==> src/rtl/pll_lock_supervisor.sv <==
// PLL lock supervisor: pulses PLL reset, filters async lock, releases system reset after stable lock.
// Latency: lock pin to outputs 3 cycles (2 sync + 1 register); no backpressure, status outputs only.
module pll_lock_supervisor #(
   parameter int RST_CYCLES    = 16,
   parameter int LOCK_TIMEOUT  = 250000,
   parameter int STABLE_CYCLES = 1024,
   parameter int MAX_RETRIES   = 7
) (
   input  logic       clk,
   input  logic       rst_n,
   input  logic       pll_locked,
   input  logic       force_relock,
   output logic       pll_rst,
   output logic       sys_rst_n,
   output logic       ready,
   output logic       fail,
   output logic [3:0] retry_count,
   output logic [2:0] state
);

   localparam int MAX_A = (RST_CYCLES > LOCK_TIMEOUT) ? RST_CYCLES : LOCK_TIMEOUT;
   localparam int MAX_C = (MAX_A > STABLE_CYCLES) ? MAX_A : STABLE_CYCLES;
   localparam int CNT_W = (MAX_C > 2) ? $clog2(MAX_C) : 1;

   localparam logic [CNT_W-1:0] RST_LAST    = CNT_W'(RST_CYCLES - 1);
   localparam logic [CNT_W-1:0] LOCK_LAST   = CNT_W'(LOCK_TIMEOUT - 1);
   localparam logic [CNT_W-1:0] STABLE_LAST = CNT_W'(STABLE_CYCLES - 1);
   localparam logic [CNT_W-1:0] CNT_ONE     = CNT_W'(1);
   localparam logic [31:0]      MAX_R32     = 32'(MAX_RETRIES);

   typedef enum logic [2:0] {
      ST_PLL_RST   = 3'd0,
      ST_WAIT_LOCK = 3'd1,
      ST_STABLE    = 3'd2,
      ST_RUN       = 3'd3,
      ST_FAIL      = 3'd4
   } state_t;

   state_t           state_q, state_d;
   logic [CNT_W-1:0] cnt_q, cnt_d;
   logic [3:0]       retry_q, retry_d, retry_inc;
   logic             sync_q, lk_q;
   logic             attempt_fail;
   logic             pll_rst_q, pll_rst_d;
   logic             sys_rst_n_q, sys_rst_n_d;
   logic             ready_q, ready_d;
   logic             fail_q, fail_d;

   always_comb begin
      state_d      = state_q;
      cnt_d        = cnt_q;
      retry_d      = retry_q;
      attempt_fail = 1'b0;
      retry_inc    = (retry_q == 4'hF) ? 4'hF : retry_q + 4'd1;

      if (force_relock) begin
         state_d = ST_PLL_RST;
         cnt_d   = '0;
         retry_d = '0;
      end else begin
         case (state_q)
            ST_PLL_RST: begin
               if (cnt_q == RST_LAST) begin
                  state_d = ST_WAIT_LOCK;
                  cnt_d   = '0;
               end else begin
                  cnt_d = cnt_q + CNT_ONE;
               end
            end
            ST_WAIT_LOCK: begin
               if (lk_q) begin
                  state_d = ST_STABLE;
                  cnt_d   = '0;
               end else if (cnt_q == LOCK_LAST) begin
                  attempt_fail = 1'b1;
               end else begin
                  cnt_d = cnt_q + CNT_ONE;
               end
            end
            // lk is tested before the count so a drop on the final cycle still fails
            ST_STABLE: begin
               if (!lk_q) begin
                  attempt_fail = 1'b1;
               end else if (cnt_q == STABLE_LAST) begin
                  state_d = ST_RUN;
                  cnt_d   = '0;
                  retry_d = '0;
               end else begin
                  cnt_d = cnt_q + CNT_ONE;
               end
            end
            ST_RUN: begin
               if (!lk_q) begin
                  state_d = ST_PLL_RST;
                  cnt_d   = '0;
               end
            end
            ST_FAIL: ;
            default: begin
               state_d = ST_PLL_RST;
               cnt_d   = '0;
            end
         endcase

         if (attempt_fail) begin
            retry_d = retry_inc;
            cnt_d   = '0;
            if (MAX_RETRIES != 0 && {28'd0, retry_inc} >= MAX_R32)
               state_d = ST_FAIL;
            else
               state_d = ST_PLL_RST;
         end
      end

      pll_rst_d   = (state_d == ST_PLL_RST) || (state_d == ST_FAIL);
      sys_rst_n_d = (state_d == ST_RUN);
      ready_d     = (state_d == ST_RUN);
      fail_d      = (state_d == ST_FAIL);
   end

   always_ff @(posedge clk or negedge rst_n) begin
      if (!rst_n) begin
         state_q     <= ST_PLL_RST;
         cnt_q       <= '0;
         retry_q     <= '0;
         sync_q      <= 1'b0;
         lk_q        <= 1'b0;
         pll_rst_q   <= 1'b1;
         sys_rst_n_q <= 1'b0;
         ready_q     <= 1'b0;
         fail_q      <= 1'b0;
      end else begin
         state_q     <= state_d;
         cnt_q       <= cnt_d;
         retry_q     <= retry_d;
         sync_q      <= pll_locked;
         lk_q        <= sync_q;
         pll_rst_q   <= pll_rst_d;
         sys_rst_n_q <= sys_rst_n_d;
         ready_q     <= ready_d;
         fail_q      <= fail_d;
      end
   end

   assign pll_rst     = pll_rst_q;
   assign sys_rst_n   = sys_rst_n_q;
   assign ready       = ready_q;
   assign fail        = fail_q;
   assign retry_count = retry_q;
   assign state       = state_q;

endmodule

==> config.mk <==
export PLATFORM = asap7
export DESIGN_NAME = pll_lock_supervisor
export DESIGN_NICKNAME = d
export VERILOG_FILES = /design/src/rtl/pll_lock_supervisor.sv
export SDC_FILE = /design/constraint.sdc
export NUM_CORES = 1
export LEC_CHECK = 0
export ABC_CLOCK_PERIOD_IN_PS = 625
export BUFFER_PORTS_ARGS = -buffer_cell BUFx2_ASAP7_75t_R
export CAP_MARGIN = 25
export CORE_MARGIN = 2
export CORE_UTILIZATION = 60
export CORNER = TC
export CTS_CLUSTER_DIAMETER = 25
export CTS_CLUSTER_SIZE = 25
export DETAILED_ROUTE_END_ITERATION = 6
export PLACE_DENSITY = 0.8
export SLEW_MARGIN = 20
export SYNTH_ARGS = -nofsm -noshare
export SYNTH_HDL_FRONTEND = slang
export SYNTH_SLANG_ARGS = --single-unit
==> constraint.sdc <==
# times in ps, capacitances in fF
create_clock -name clk -period 625 [get_ports clk]
set_input_delay 31.25 -clock clk [delete_from_list [all_inputs] [get_ports clk]]
set_output_delay 31.25 -clock clk [all_outputs]
set_load 1 [all_outputs]
Yosys cells after proc, flatten, opt, wreduce, memory -nomap -nowiden
Index checks and enable logic that the tools add are counted.

Mux-type cells: 29. Equality and inequality tests: 14. $add $sub $neg: 2. $lt $le $gt $ge: 1. Reduce and logical (&&, ||, !) cells: 8.

Operators by type and width (count): 18-bit 2-to-1 mux (8); 18-bit one-hot mux with 5 select lines (1); 3-bit 2-to-1 mux (8); 4-bit 2-to-1 mux (6); 18-bit by 1-bit adder with 18-bit output, second input constant (1); 18-bit by 10-bit == test with 1-bit output, second input constant (1); 18-bit == test, second input constant (1); 18-bit by 4-bit == test with 1-bit output, second input constant (1); 3-bit one-hot mux with 5 select lines (1); 3-bit by 2-bit == test with 1-bit output, second input constant (3); 3-bit nonzero test (3); 4-bit != test, second input constant (2); 3-bit == test, second input constant (2); 3-bit logical NOT (2); 5-bit != test, second input constant (1); 4-bit by 1-bit adder with 4-bit output, second input constant (1); 4-bit == test, second input constant (1); 4-bit by 3-bit greater-or-equal comparator with 1-bit output, second input constant (1); 1-bit 2-to-1 mux (4); 4-bit AND reduction (1); 3-bit by 1-bit == test with 1-bit output, second input constant (1); 3-bit != test, second input constant (1); 3-bit AND reduction (1); 1-bit one-hot mux with 2 select lines (1); 1-bit logical OR (1).

Output and inout bits: 11. Bits of input ports: 4. Flip-flop bits (word level): 30. Word-level logic and storage cells: 62.

Logic depth before layout (Yosys ltp)
Gate-level depths: netlist of the first run.

Word-level depth: 9. Depth in mapped cells: 8. Mapped depth without buffers: 6.

Worst setup path before layout of the first run
OpenSTA, ideal clock, no wires.

Kind: register -> register. From: reg cnt_q[0]. To: reg cnt_q[17]. Stages on the path, launching flop included: 8. Setup slack: 264.4 ps. Setup time: 8.7 ps. Data arrival time: 351.9 ps. Buffers on the path: 1. Clock period less this slack: 360.6 ps. Required time: 616.3 ps. Path through: DFFASRHQNx1 > BUFx6f > OR5x1 > OR5x1 > OR5x1 > OR3x1 > XNOR2x1 > AO32x1.

Cells in the longest elaborated chain, start to end: 7. Elaborated cells on any way between the ends: 21. Classes of those cells: 1 x add/sub; 7 x eq/ne; 12 x mux; 1 x reduce/logical.

Ends and longest elaborated chain: start, declared (RTL line 40) `logic [CNT_W-1:0] cnt_q, cnt_d;`; start signal, assigned (RTL line 134) `cnt_q <= cnt_d;`; branches (longest 7 deep; another with 18-bit by 1-bit adder with 18-bit output).

Parallel ways; which one is timed is not known. The select of a mux whose other input is x is not followed. A chain may end at the register's enable or synchronous reset.

Worst setup path in the final report of the first run
Same ends and word-level chain as after synthesis.

==> results of run 1 <==
[Yosys cell counts (5+ instances only)]
| master | count | area (um^2) |
|---|---|---|
| NAND2x1_ASAP7_75t_R | 8 | 0.700 |
| INVx1_ASAP7_75t_R | 25 | 1.09 |
| NOR2x1_ASAP7_75t_R | 10 | 0.875 |
| AND4x1_ASAP7_75t_R | 7 | 0.714 |
| DFFASRHQNx1_ASAP7_75t_R | 29 | 11.0 |
| OR3x1_ASAP7_75t_R | 10 | 0.875 |
| AND2x2_ASAP7_75t_R | 7 | 0.612 |
| AND3x1_ASAP7_75t_R | 11 | 0.962 |
| OAI21x1_ASAP7_75t_R | 10 | 1.17 |
| AO21x1_ASAP7_75t_R | 10 | 0.875 |
| BUFx2_ASAP7_75t_R | 10 | 0.729 |
| OA21x2_ASAP7_75t_R | 9 | 0.919 |
| OAI22x1_ASAP7_75t_R | 5 | 0.729 |
[timing repair]
item,4_1_cts,5_1_grt
hold buffers,4,0
gates resized for setup,0,0
hold endpoints to repair,4,0
[power by group]
part	internal (mW)	switching [mW]
clock	0.0150	0.0175
sequential	0.0346	0.00376
combinational	0.00474	0.00640
[layout by cell type, fill, tap and decap left out]
cell	count
DFFASRHQNx1_ASAP7_75t_R	29
TIEHIx1_ASAP7_75t_R	29
INVx1_ASAP7_75t_R	25
BUFx2_ASAP7_75t_R	24
AND3x1_ASAP7_75t_R	11
AO21x1_ASAP7_75t_R	10
NOR2x1_ASAP7_75t_R	10
OR3x1_ASAP7_75t_R	10
OAI21x1_ASAP7_75t_R	10
OA21x2_ASAP7_75t_R	9
NAND2x1_ASAP7_75t_R	8
AND4x1_ASAP7_75t_R	7
AND2x2_ASAP7_75t_R	7
OAI22x1_ASAP7_75t_R	5
AND5x1_ASAP7_75t_R	4
OR5x1_ASAP7_75t_R	4
OR2x2_ASAP7_75t_R	4
OR4x1_ASAP7_75t_R	3
NOR3x1_ASAP7_75t_R	3
AOI21x1_ASAP7_75t_R	3
AO32x1_ASAP7_75t_R	3
AO22x1_ASAP7_75t_R	2
XNOR2x2_ASAP7_75t_R	1
AO31x2_ASAP7_75t_R	1
AO211x2_ASAP7_75t_R	1
AOI221x1_ASAP7_75t_R	1
XNOR2x1_ASAP7_75t_R	1
AOI22x1_ASAP7_75t_R	1
BUFx8_ASAP7_75t_R	1
[through the flow]
stage          worst slack [ps]  utilization  area, um^2
2_1_floorplan               264            -        26.9
3_3_place_gp                250        0.704        28.3
3_5_place_dp                244        0.704        28.3
4_1_cts                     240        0.726        29.2
5_1_grt                     231        0.726        29.2
6_report                    237        0.726        29.2
[worst min-delay path, stage by stage]
cell and delay (ps):
BUFx2_ASAP7_75t_R 15, BUFx2_ASAP7_75t_R 17, BUFx2_ASAP7_75t_R 17
[state kept, by name, summed over array words and instances, names as in the netlist]
register / count
cnt_q: 18
fail: 1
lk_q: 1
pll_rst: 1
ready: 1
retry_count: 4
state: 2
sync_q: 1
[layer usage]
metal / GRT usage / routed length, um / vias to the layer above
M1: - / - / 702
M2: 0.116 / 165 / 1023
M3: 0.109 / 250 / 131
M4: 0.0261 / 53 / 15
M5: 0.0153 / 9 / 0
M6: 0 / 0 / 0
M7: 0 / 0 / -
[kinds of logic after synthesis]
family / Yosys count
AOI/OAI and AO/OA: 46
buffers and inverters: 37
other: 1
xor gates and xnor gates: 2
DFF: 29
and+or+nand+nor: 71
[cell type report]
class                      count  area share
clock buffer                   7      0.0209
inverter                      25      0.0374
multi-input combinational    119       0.431
sequential                    29       0.376
tap                           46      0.0459
tie                           29      0.0434
timing repair buffer          18      0.0449
[path summary, 6_finish.rpt]
check                                startpoint                    end  cells after the start
max in group asynchronous                 rst_n      pll_rst$_DFF_PN1_                      2
min in group asynchronous                 rst_n   cnt_q[3]$_DFFE_PN0P_                      2
max reg2reg                cnt_q[0]$_DFFE_PN0P_  cnt_q[17]$_DFFE_PN0P_                      6
min                                  pll_locked       sync_q$_DFF_PN0_                      3
min reg2reg                    sync_q$_DFF_PN0_         lk_q$_DFF_PN0_                      1
max                        cnt_q[0]$_DFFE_PN0P_  cnt_q[17]$_DFFE_PN0P_                      6
==> flow_summary.json, run 1 <==
{
  "netlist_area_um2": 25.7,
  "grt_pass1_wl_um": 792,
  "route.vias.total": 1871,
  "worstSetupPathType": "reg2reg",
  "routed_wirelength_normalized_by_instance_count_um": 1.75,
  "fp.dieH_um": 10.5,
  "largest_fanout_of_any_net_on_the_critical_path": 7,
  "synth-xor-area-share": 0.0130,
  "area_delta_synth_final_pct": 13.7,
  "synth-simple-area-share": 0.265,
  "maxClockFrequency_mhz": 2580,
  "place_congestion": 0.510,
  "synth-seq-cells": 29,
  "totalWireLength_um": 479,
  "post_synth.cell_area_avg_um2": 0.138,
  "worst_slew_margin_relative_to_its_limit": 0.601,
  "setup_viol": 0,
  "post_route_cells_drive_above_1_share": 0.211,
  "yosys_warnings": 1,
  "compound_gate_portion_of_the_synthesized_area": 0.213,
  "max_vdd_drop_uv": 913,
  "register_area_um2": 11.0,
  "final_max_slew_viol_count": 0,
  "cts_sinks": 29,
  "dp.cells": 262,
  "detailedPlacementHpwl_um": 366,
  "asyncSetResetFlopFracSynth": 1.00,
  "placement_rows": 23,
  "drt_first_pass_iters": 4,
  "synthDistinctLibCells": 30,
  "timing.critical_path.mode_cell": "OR5x1_ASAP7_75t_R",
  "clock_latency_ps": 50,
  "clock_path_buffers": 2,
  "skew_ps": 5.07,
  "route.detailed.drc": 0,
  "unrepaired_setup_endpoints_after_global_routing": "no",
  "hold_viol_final": 0,
  "detail_route.iter0.violations": 70,
  "grt_start_max_net_pins": 30,
  "final-instance-count-excl-fill": 273,
  "drtAntennaViolNets": 0,
  "cts_htree_levels": 2,
  "globalRouteOverflowTotal": 0,
  "critPathBufInv": 0,
  "tightest_slew_ps": 128,
  "timing.final.crit_period_ps": 388,
  "final.fill_count": 211,
  "synth-seq-area-share": 0.428,
  "vias_per_cell": 6.85,
  "nNetsFinal": 231,
  "synth_adder_area_share": 0,
  "final_min_period_over_clock_period": 0.621,
  "timing.critical_path.to_type": "register",
  "worstPathArrival_ps": 433,
  "final.setup.tns_ps": 0,
  "syn-instance-count": 186,
  "floorplan.core_area_um2": 40.2,
  "area_of_the_die_um2": 111,
  "maximum_cell_stage_delay_along_the_critical_path_ps": 89,
  "top_level_ports": 15,
  "numCtsBuffers": 5,
  "path_clk_slew_ps": 28,
  "outcome": "finished, final reports clean",
  "count_of_inserted_antenna_diode_cells": 0,
  "die_width_um": 10.5,
  "cp_cell_sequence": "OR5x1, OR5x1, OR5x1, OR3x1, XNOR2x1, AO32x1",
  "floorplan.initialDensity": 0.639,
  "setup.reg_to_reg.worst_slack_ps": 237,
  "clock_tree_from_tritoncts": "built",
  "power.density_cell_area_nw_per_um2": 2810,
  "cts_setup_buffers": 0,
  "clock_tree.root_cell": "BUFx2_ASAP7_75t_R",
  "grt_pass1_vias": 1703,
  "critical_path.top_delay_family": "simple AND/OR/NAND/NOR gates",
  "total_leakage_power_nw": 21.2,
  "main_combinational_cell_family_by_area_after_synthesis": "simple AND/OR/NAND/NOR gates",
  "io_buffer_count": 14,
  "drv_cap": 0,
  "crit_path_top_delay_cell": "DFFASRHQNx1_ASAP7_75t_R",
  "critPathLaunchType": "register",
  "synth-main-ff-cell": "DFFASRHQNx1_ASAP7_75t_R",
  "worstHoldPathType": "in2reg",
  "global_route.usage.total": 0.0547,
  "multi_input_comb_area_um2": 12.6,
  "timing.critical_path.required_ps": 670,
  "total_power_mw": 0.0820,
  "whs_ps": 11.8
}
Note: power is estimated with default switching activity, not from simulation.
==> run 2: changes to the inputs <==
--- a/config.mk
+++ b/config.mk
@@ -5,16 +5,16 @@
 export SDC_FILE = /design/constraint.sdc
 export NUM_CORES = 1
 export LEC_CHECK = 0
-export ABC_CLOCK_PERIOD_IN_PS = 625
+export ABC_CLOCK_PERIOD_IN_PS = 310
 export BUFFER_PORTS_ARGS = -buffer_cell BUFx2_ASAP7_75t_R
 export CAP_MARGIN = 25
 export CORE_MARGIN = 2
-export CORE_UTILIZATION = 60
+export CORE_UTILIZATION = 54
 export CORNER = TC
 export CTS_CLUSTER_DIAMETER = 25
 export CTS_CLUSTER_SIZE = 25
 export DETAILED_ROUTE_END_ITERATION = 6
-export PLACE_DENSITY = 0.8
+export PLACE_DENSITY = 0.76
 export SLEW_MARGIN = 20
 export SYNTH_ARGS = -nofsm -noshare
 export SYNTH_HDL_FRONTEND = slang
==> constraint.sdc (replaced) <==
# times in ps, capacitances in fF
create_clock -name clk -period 310 [get_ports clk]
set_input_delay 15.5 -clock clk [delete_from_list [all_inputs] [get_ports clk]]
set_output_delay 15.5 -clock clk [all_outputs]
set_load 1 [all_outputs]
==> run 2 against run 1 <==
Cell area increased by 13%; routed wire length increased by 9.0%; non-clock buffer count increased by 40; clock-buffer cell count increased by 1; maximum frequency increased by 27%; sequential cell count unchanged; critical path depth unchanged; utilization increased by 2.1 points; clock power increased by 90%; worst setup slack got worse by 230 ps; combinational power increased to 3.7 times the previous value; clock skew decreased by 0.59 ps; critical path type unchanged; highest routed layer unchanged.
==> flow_summary.json, run 2 (synthesized netlist as in run 1, its figures left out) <==
{
  "post_route_cells_drive_above_1_share": 0.340,
  "timing.critical_path.required_ps": 354,
  "p_sw_mw": 0.0593,
  "globalRouteOverflowTotal": 0,
  "routed-wl-m3_um": 276,
  "routed_wirelength_normalized_by_instance_count_um": 1.65,
  "worstPathArrival_ps": 350,
  "timing.critical_path.to_type": "register",
  "critPathLaunchType": "register",
  "clock_latency_ps": 50,
  "nNetsFinal": 271,
  "layout.cells.most_common_list": "34 x BUFx3_ASAP7_75t_R, 30 x BUFx2_ASAP7_75t_R, 29 x DFFASRHQNx1_ASAP7_75t_R, 29 x TIEHIx1_ASAP7_75t_R, 25 x INVx1_ASAP7_75t_R",
  "cts_sinks": 29,
  "floorplan.initialDensity": 0.583,
  "worstHoldPathType": "in2reg",
  "final-instance-count-excl-fill": 316,
  "timing.final.crit_period_ps": 306,
  "global_route.usage.total": 0.0542,
  "power.density_cell_area_nw_per_um2": 5300,
  "layout_commonest_cell": "BUFx3_ASAP7_75t_R",
  "placement_rows": 24,
  "clock_tree.root_cell": "BUFx2_ASAP7_75t_R",
  "path_clk_slew_ps": 28,
  "p_sw_frac": 0.340,
  "totalWireLength_um": 522,
  "area_of_the_die_um2": 119,
  "die_width_um": 10.9,
  "total_power_mw": 0.174,
  "route.vias.total": 1999,
  "pre_cts_worst_setup_slack_ps": -5.87,
  "final_area_um2": 32.9,
  "total_leakage_power_nw": 28.0,
  "area_delta_synth_final_pct": 28.1,
  "place_congestion": 0.567,
  "clock_path_buffers": 2,
  "tightest_slew_ps": 124,
  "worst_slew_margin_relative_to_its_limit": 0.613,
  "cts_htree_levels": 2,
  "fp.dieH_um": 10.9,
  "worstSetupPathType": "reg2reg",
  "drt_first_pass_iters": 4,
  "largest_reg_flops": 18,
  "skew_ps": 4.48,
  "dp.cells": 291,
  "top_level_ports": 15,
  "grt_pass1_wl_um": 867,
  "detail_route.iter0.violations": 65,
  "io_buffer_count": 14,
  "comb_power_share": 0.235,
  "count_of_inserted_antenna_diode_cells": 0,
  "floorplan.core_area_um2": 44.1,
  "vias_per_cell": 6.33,
  "post_dp_cell_area_um2": 30.9,
  "largest_fanout_of_any_net_on_the_critical_path": 2,
  "maxClockFrequency_mhz": 3270,
  "setup_viol": 0,
  "final_min_period_over_clock_period": 0.987,
  "outcome": "finished, final reports clean",
  "grt_start_max_net_pins": 30,
  "drv_cap": 0,
  "numCtsBuffers": 5,
  "m2_length_um": 188,
  "finalCoreUtilization": 0.747,
  "clock_tree_from_tritoncts": "built",
  "route.m4.wl_um": 47,
  "detailedPlacementHpwl_um": 401,
  "max_vdd_drop_uv": 1390,
  "final_max_slew_viol_count": 0,
  "hold_viol_final": 0,
  "max_flop_register": "cnt_q",
  "power.clock.fraction": 0.354,
  "drtAntennaViolNets": 0,
  "grt_pass1_vias": 1828,
  "seq_power_share": 0.410,
  "final_critical_path_setup_slack_ps": 4.00,
  "route.detailed.drc": 0,
  "unrepaired_setup_endpoints_after_global_routing": "yes",
  "cell_internal_power_dissipation_mw": 0.115
}
-- run 2: worst max-delay path, cell delays in order (launching register included) --
cell                     delay [ps]
DFFASRHQNx1_ASAP7_75t_R          65
OR5x1_ASAP7_75t_R                53
OR5x1_ASAP7_75t_R                49
OR5x1_ASAP7_75t_R                44
OR3x1_ASAP7_75t_R                37
XNOR2x1_ASAP7_75t_R              23
AO32x1_ASAP7_75t_R               30
-- run 2: what timing repair did --
action / 4_1_cts / 5_1_grt
setup endpoints to repair: 2 / 2
gates cloned: 0 / 0
endpoints found under the hold margin: 31 / 0
pin swaps: 5 / 6
setup buffers: 3 / 6
hold buffers: 8 / 0
gates resized for setup: 0 / 2
-- run 2: power groups by stage --
stage                     clock network, mW  registers [mW]  logic, mW
after CTS                            0.0621          0.0716     0.0367
after detailed placement                  0          0.0738     0.0335
after floorplan                           0          0.0734     0.0271
final                                0.0618          0.0716     0.0410
after global placement                    0          0.0737     0.0324
after global routing                 0.0654          0.0718     0.0430
-- run 2: routing by layer --
metal | part of all wire | vias up | track usage
M5 | 0.015 | 0 | 0.0119
M3 | 0.53 | 126 | 0.113
M4 | 0.090 | 16 | 0.0159
M2 | 0.36 | 1075 | 0.119
M7 | 0 | - | 0
M6 | 0 | 0 | 0
M1 | - | 782 | -
-- run 2: worst paths after layout --
kind	start	end	slack (ps)	cells after the start
hold reg to reg	sync_q$_DFF_PN0_	lk_q$_DFF_PN0_	46	1
min in group asynchronous	rst_n	state[0]$_DFF_PN0_	13	3
setup reg to reg	cnt_q[2]$_DFFE_PN0P_	cnt_q[17]$_DFFE_PN0P_	4	6
max in group asynchronous	rst_n	cnt_q[13]$_DFFE_PN0P_	226	4
setup / recovery	cnt_q[2]$_DFFE_PN0P_	cnt_q[17]$_DFFE_PN0P_	4	6
hold / removal	force_relock	fail$_DFF_PN0_	12	4
-- run 2: per-stage QoR --
step           setup TNS, ps  hold slack, ps
2_1_floorplan           -116           -11.2
3_3_place_gp               0            21.1
4_1_cts                    0            12.7
3_5_place_dp           -5.87            21.0
6_report                   0            12.4
5_1_grt                -4.37            11.9
-- run 2: layout make-up --
cell class | instances | area, um^2
multi-input cells | 119 | 12.7
fillers | 238 | 11.2
flip-flops and latches | 29 | 11.0
repair buffers | 58 | 4.87
well taps | 48 | 1.40
tie cells | 29 | 1.27
inverters | 25 | 1.09
clock buffers | 8 | 0.583
==> run 3: changes to the inputs <==
--- a/config.mk
+++ b/config.mk
@@ -5,7 +5,7 @@
 export SDC_FILE = /design/constraint.sdc
 export NUM_CORES = 1
 export LEC_CHECK = 0
-export ABC_CLOCK_PERIOD_IN_PS = 310
+export ABC_CLOCK_PERIOD_IN_PS = 260
 export BUFFER_PORTS_ARGS = -buffer_cell BUFx2_ASAP7_75t_R
 export CAP_MARGIN = 25
 export CORE_MARGIN = 2
==> constraint.sdc (replaced) <==
# times in ps, capacitances in fF
create_clock -name clk -period 260 [get_ports clk]
set_input_delay 13 -clock clk [delete_from_list [all_inputs] [get_ports clk]]
set_output_delay 13 -clock clk [all_outputs]
set_load 1 [all_outputs]
==> run 3 against run 2 <==
The flow now finishes with violations (setup timing); global-route usage rose by 1.4 points; clock power increased by 72%; via count up 19%; hold slack got worse by 10 ps; combinational power increased by 35%; highest routed layer unchanged.
==> flow_summary.json, run 3 (synthesized netlist as in run 1, its figures left out) <==
{
  "outcome": "finished with violations",
  "failed_checks": "setup timing",
  "area_delta_synth_final_pct": 47.0,
  "cts_sinks": 29,
  "timing.rr.start": "cnt_q[5]$_DFFE_PN0P_",
  "grt_pass1_wl_um": 1060,
  "layout.cells.most_common_list": "71 x BUFx3_ASAP7_75t_R, 29 x DFFASRHQNx1_ASAP7_75t_R, 29 x TIEHIx1_ASAP7_75t_R",
  "skew_ps": 4.18,
  "worstHoldPathType": "in2async",
  "critical_path.top_delay_family": "simple AND/OR/NAND/NOR gates",
  "dp.cells": 321,
  "globalRouteOverflowTotal": 0,
  "tightest_slew_ps": 81.5,
  "count_of_inserted_antenna_diode_cells": 0,
  "unrepaired_setup_endpoints_after_global_routing": "yes",
  "worstSetupPathType": "reg2reg",
  "clock_tree_from_tritoncts": "built",
  "drv_cap": 0,
  "max_flop_register": "cnt_q",
  "final_critical_path_setup_slack_ps": -49.0,
  "timing.critical_path.required_ps": 305,
  "grt_start_max_net_pins": 18,
  "critPathBufInv": 0,
  "routed-wl-m3_um": 383,
  "m2_length_um": 208,
  "p_sw_mw": 0.0759,
  "clock_path_buffers": 2,
  "clock_tree.root_cell": "BUFx2_ASAP7_75t_R",
  "clock_latency_ps": 50,
  "io_buffer_count": 14,
  "regToRegEndpoint": "cnt_q[17]$_DFFE_PN0P_",
  "setup_viol": 26,
  "cell_internal_power_dissipation_mw": 0.172,
  "final_min_period_over_clock_period": 1.19,
  "drt_first_pass_iters": 3,
  "final_max_slew_viol_count": 0,
  "whs_ps": 2.40,
  "vias_per_cell": 6.62,
  "largest_reg_flops": 18,
  "timing.critical_path.to_type": "register",
  "cts_htree_levels": 2,
  "detail_route.iter0.violations": 54,
  "floorplan.core_area_um2": 44.1,
  "maximum_cell_stage_delay_along_the_critical_path_ps": 73,
  "drtAntennaViolNets": 0,
  "worst_r2r_path_depth": 6,
  "place_congestion": 0.561,
  "comb_power_share": 0.224,
  "route.vias.total": 2375,
  "p_sw_frac": 0.307,
  "final-instance-count-excl-fill": 359,
  "fp.dieH_um": 10.9,
  "detailedPlacementHpwl_um": 460,
  "totalWireLength_um": 688,
  "largest_fanout_of_any_net_on_the_critical_path": 3,
  "area_of_the_die_um2": 119,
  "hold_viol_final": 0,
  "m4_usage": 0.0186,
  "critPathLaunchType": "register",
  "pre_cts_worst_setup_slack_ps": -56.9,
  "power.clock.fraction": 0.429,
  "worstPathArrival_ps": 354,
  "finalCoreUtilization": 0.857,
  "layout_commonest_cell": "BUFx3_ASAP7_75t_R",
  "timing.final.crit_period_ps": 309,
  "grt_pass1_vias": 2230,
  "post_route_cells_drive_above_1_share": 0.444,
  "setup.reg_to_reg.worst_slack_ps": -49,
  "cp_cell_sequence": "OR3x1, OR5x1, OR5x1, OR3x1, XNOR2x1, AO32x1",
  "path_clk_slew_ps": 28,
  "die_width_um": 10.9,
  "routed_wirelength_normalized_by_instance_count_um": 1.92,
  "max_vdd_drop_uv": 1920,
  "seq_power_share": 0.348,
  "maxClockFrequency_mhz": 3240,
  "route.m4.wl_um": 86,
  "numCtsBuffers": 5,
  "crit_path_top_delay_cell": "DFFASRHQNx1_ASAP7_75t_R",
  "placement_rows": 24,
  "total_leakage_power_nw": 38.3,
  "global_route.usage.m3": 0.160,
  "grt-busiest-layer": "M3",
  "worst_slew_margin_relative_to_its_limit": 0.745,
  "top_level_ports": 15,
  "nNetsFinal": 314,
  "floorplan.initialDensity": 0.583,
  "global_route.usage.total": 0.0685,
  "grtUsagem2": 0.134,
  "power.density_cell_area_nw_per_um2": 6550,
  "route.detailed.drc": 0
}
## run 3: cell types whose count changed in the layout (fill, tap and decap cells not counted), moves of 2 or more
cell and delta:
NOR2x2_ASAP7_75t_R +2, BUFx6f_ASAP7_75t_R +5, AND2x2_ASAP7_75t_R -2, NOR2x1_ASAP7_75t_R -2, BUFx3_ASAP7_75t_R +37, AND2x4_ASAP7_75t_R +2, BUFx2_ASAP7_75t_R -3, BUFx8_ASAP7_75t_R +2
## run 3: worst max path at each step
stage / start / cells past startpoint / slack (ps) / endpoint
after floorplan: cnt_q[2]$_DFFE_PN0P_ / 7 / -95 / cnt_q[17]$_DFFE_PN0P_
after detailed placement: cnt_q[4]$_DFFE_PN0P_ / 6 / -57 / cnt_q[17]$_DFFE_PN0P_
after CTS: cnt_q[0]$_DFFE_PN0P_ / 6 / -41 / cnt_q[17]$_DFFE_PN0P_
after global placement: cnt_q[4]$_DFFE_PN0P_ / 6 / -53 / cnt_q[17]$_DFFE_PN0P_
final: cnt_q[5]$_DFFE_PN0P_ / 6 / -49 / cnt_q[17]$_DFFE_PN0P_
after global routing: cnt_q[5]$_DFFE_PN0P_ / 6 / -50 / cnt_q[17]$_DFFE_PN0P_
## run 3: through the flow
stage / power (mW) / cell area (um^2) / TNS (ps)
global route: 0.254 / 37.8 / -909
global placement: 0.129 / 33.9 / -664
CTS: 0.244 / 37.0 / -731
floorplan: 0.120 / 27.3 / -813
detailed placement: 0.130 / 33.9 / -756
finish: 0.248 / 37.8 / -783
## run 3: power groups by stage
stage	Clock (mW)	Sequential [mW]	Combinational, mW
2_1_floorplan	0	0.0875	0.0330
3_3_place_gp	0	0.0885	0.0400
3_5_place_dp	0	0.0887	0.0414
4_1_cts	0.106	0.0859	0.0518
5_1_grt	0.110	0.0864	0.0575
6_report	0.106	0.0861	0.0554
## run 3: layout make-up
type                       instances  area [um^2]
multi-input combinational        120         13.3
tap                               48         1.40
fill                             175         6.30
sequential                        29         11.0
tie                               29         1.27
inverter                          25         1.09
clock buffer                       8        0.919
timing repair buffer             100         8.84
## run 3: repair_timing
action,4_1_cts,5_1_grt
setup endpoints to repair,26,26
pin swaps,24,17
setup buffers,11,8
hold endpoints to repair,20,0
gates cloned,3,0
hold buffers,8,0
gates resized for setup,11,3
## run 3: metal layers
layer  up-vias  part of all wire
M3         210              0.56
M6           0                 0
M5           0             0.013
M4          18              0.13
M7           -                 0
M2        1277              0.30
M1         870                 -
## run 3: worst reg2reg max path: stages (launching register included)
cell and delay [ps]:
DFFASRHQNx1_ASAP7_75t_R 73, OR3x1_ASAP7_75t_R 39, OR5x1_ASAP7_75t_R 53, OR5x1_ASAP7_75t_R 45, OR3x1_ASAP7_75t_R 38, XNOR2x1_ASAP7_75t_R 25, AO32x1_ASAP7_75t_R 31
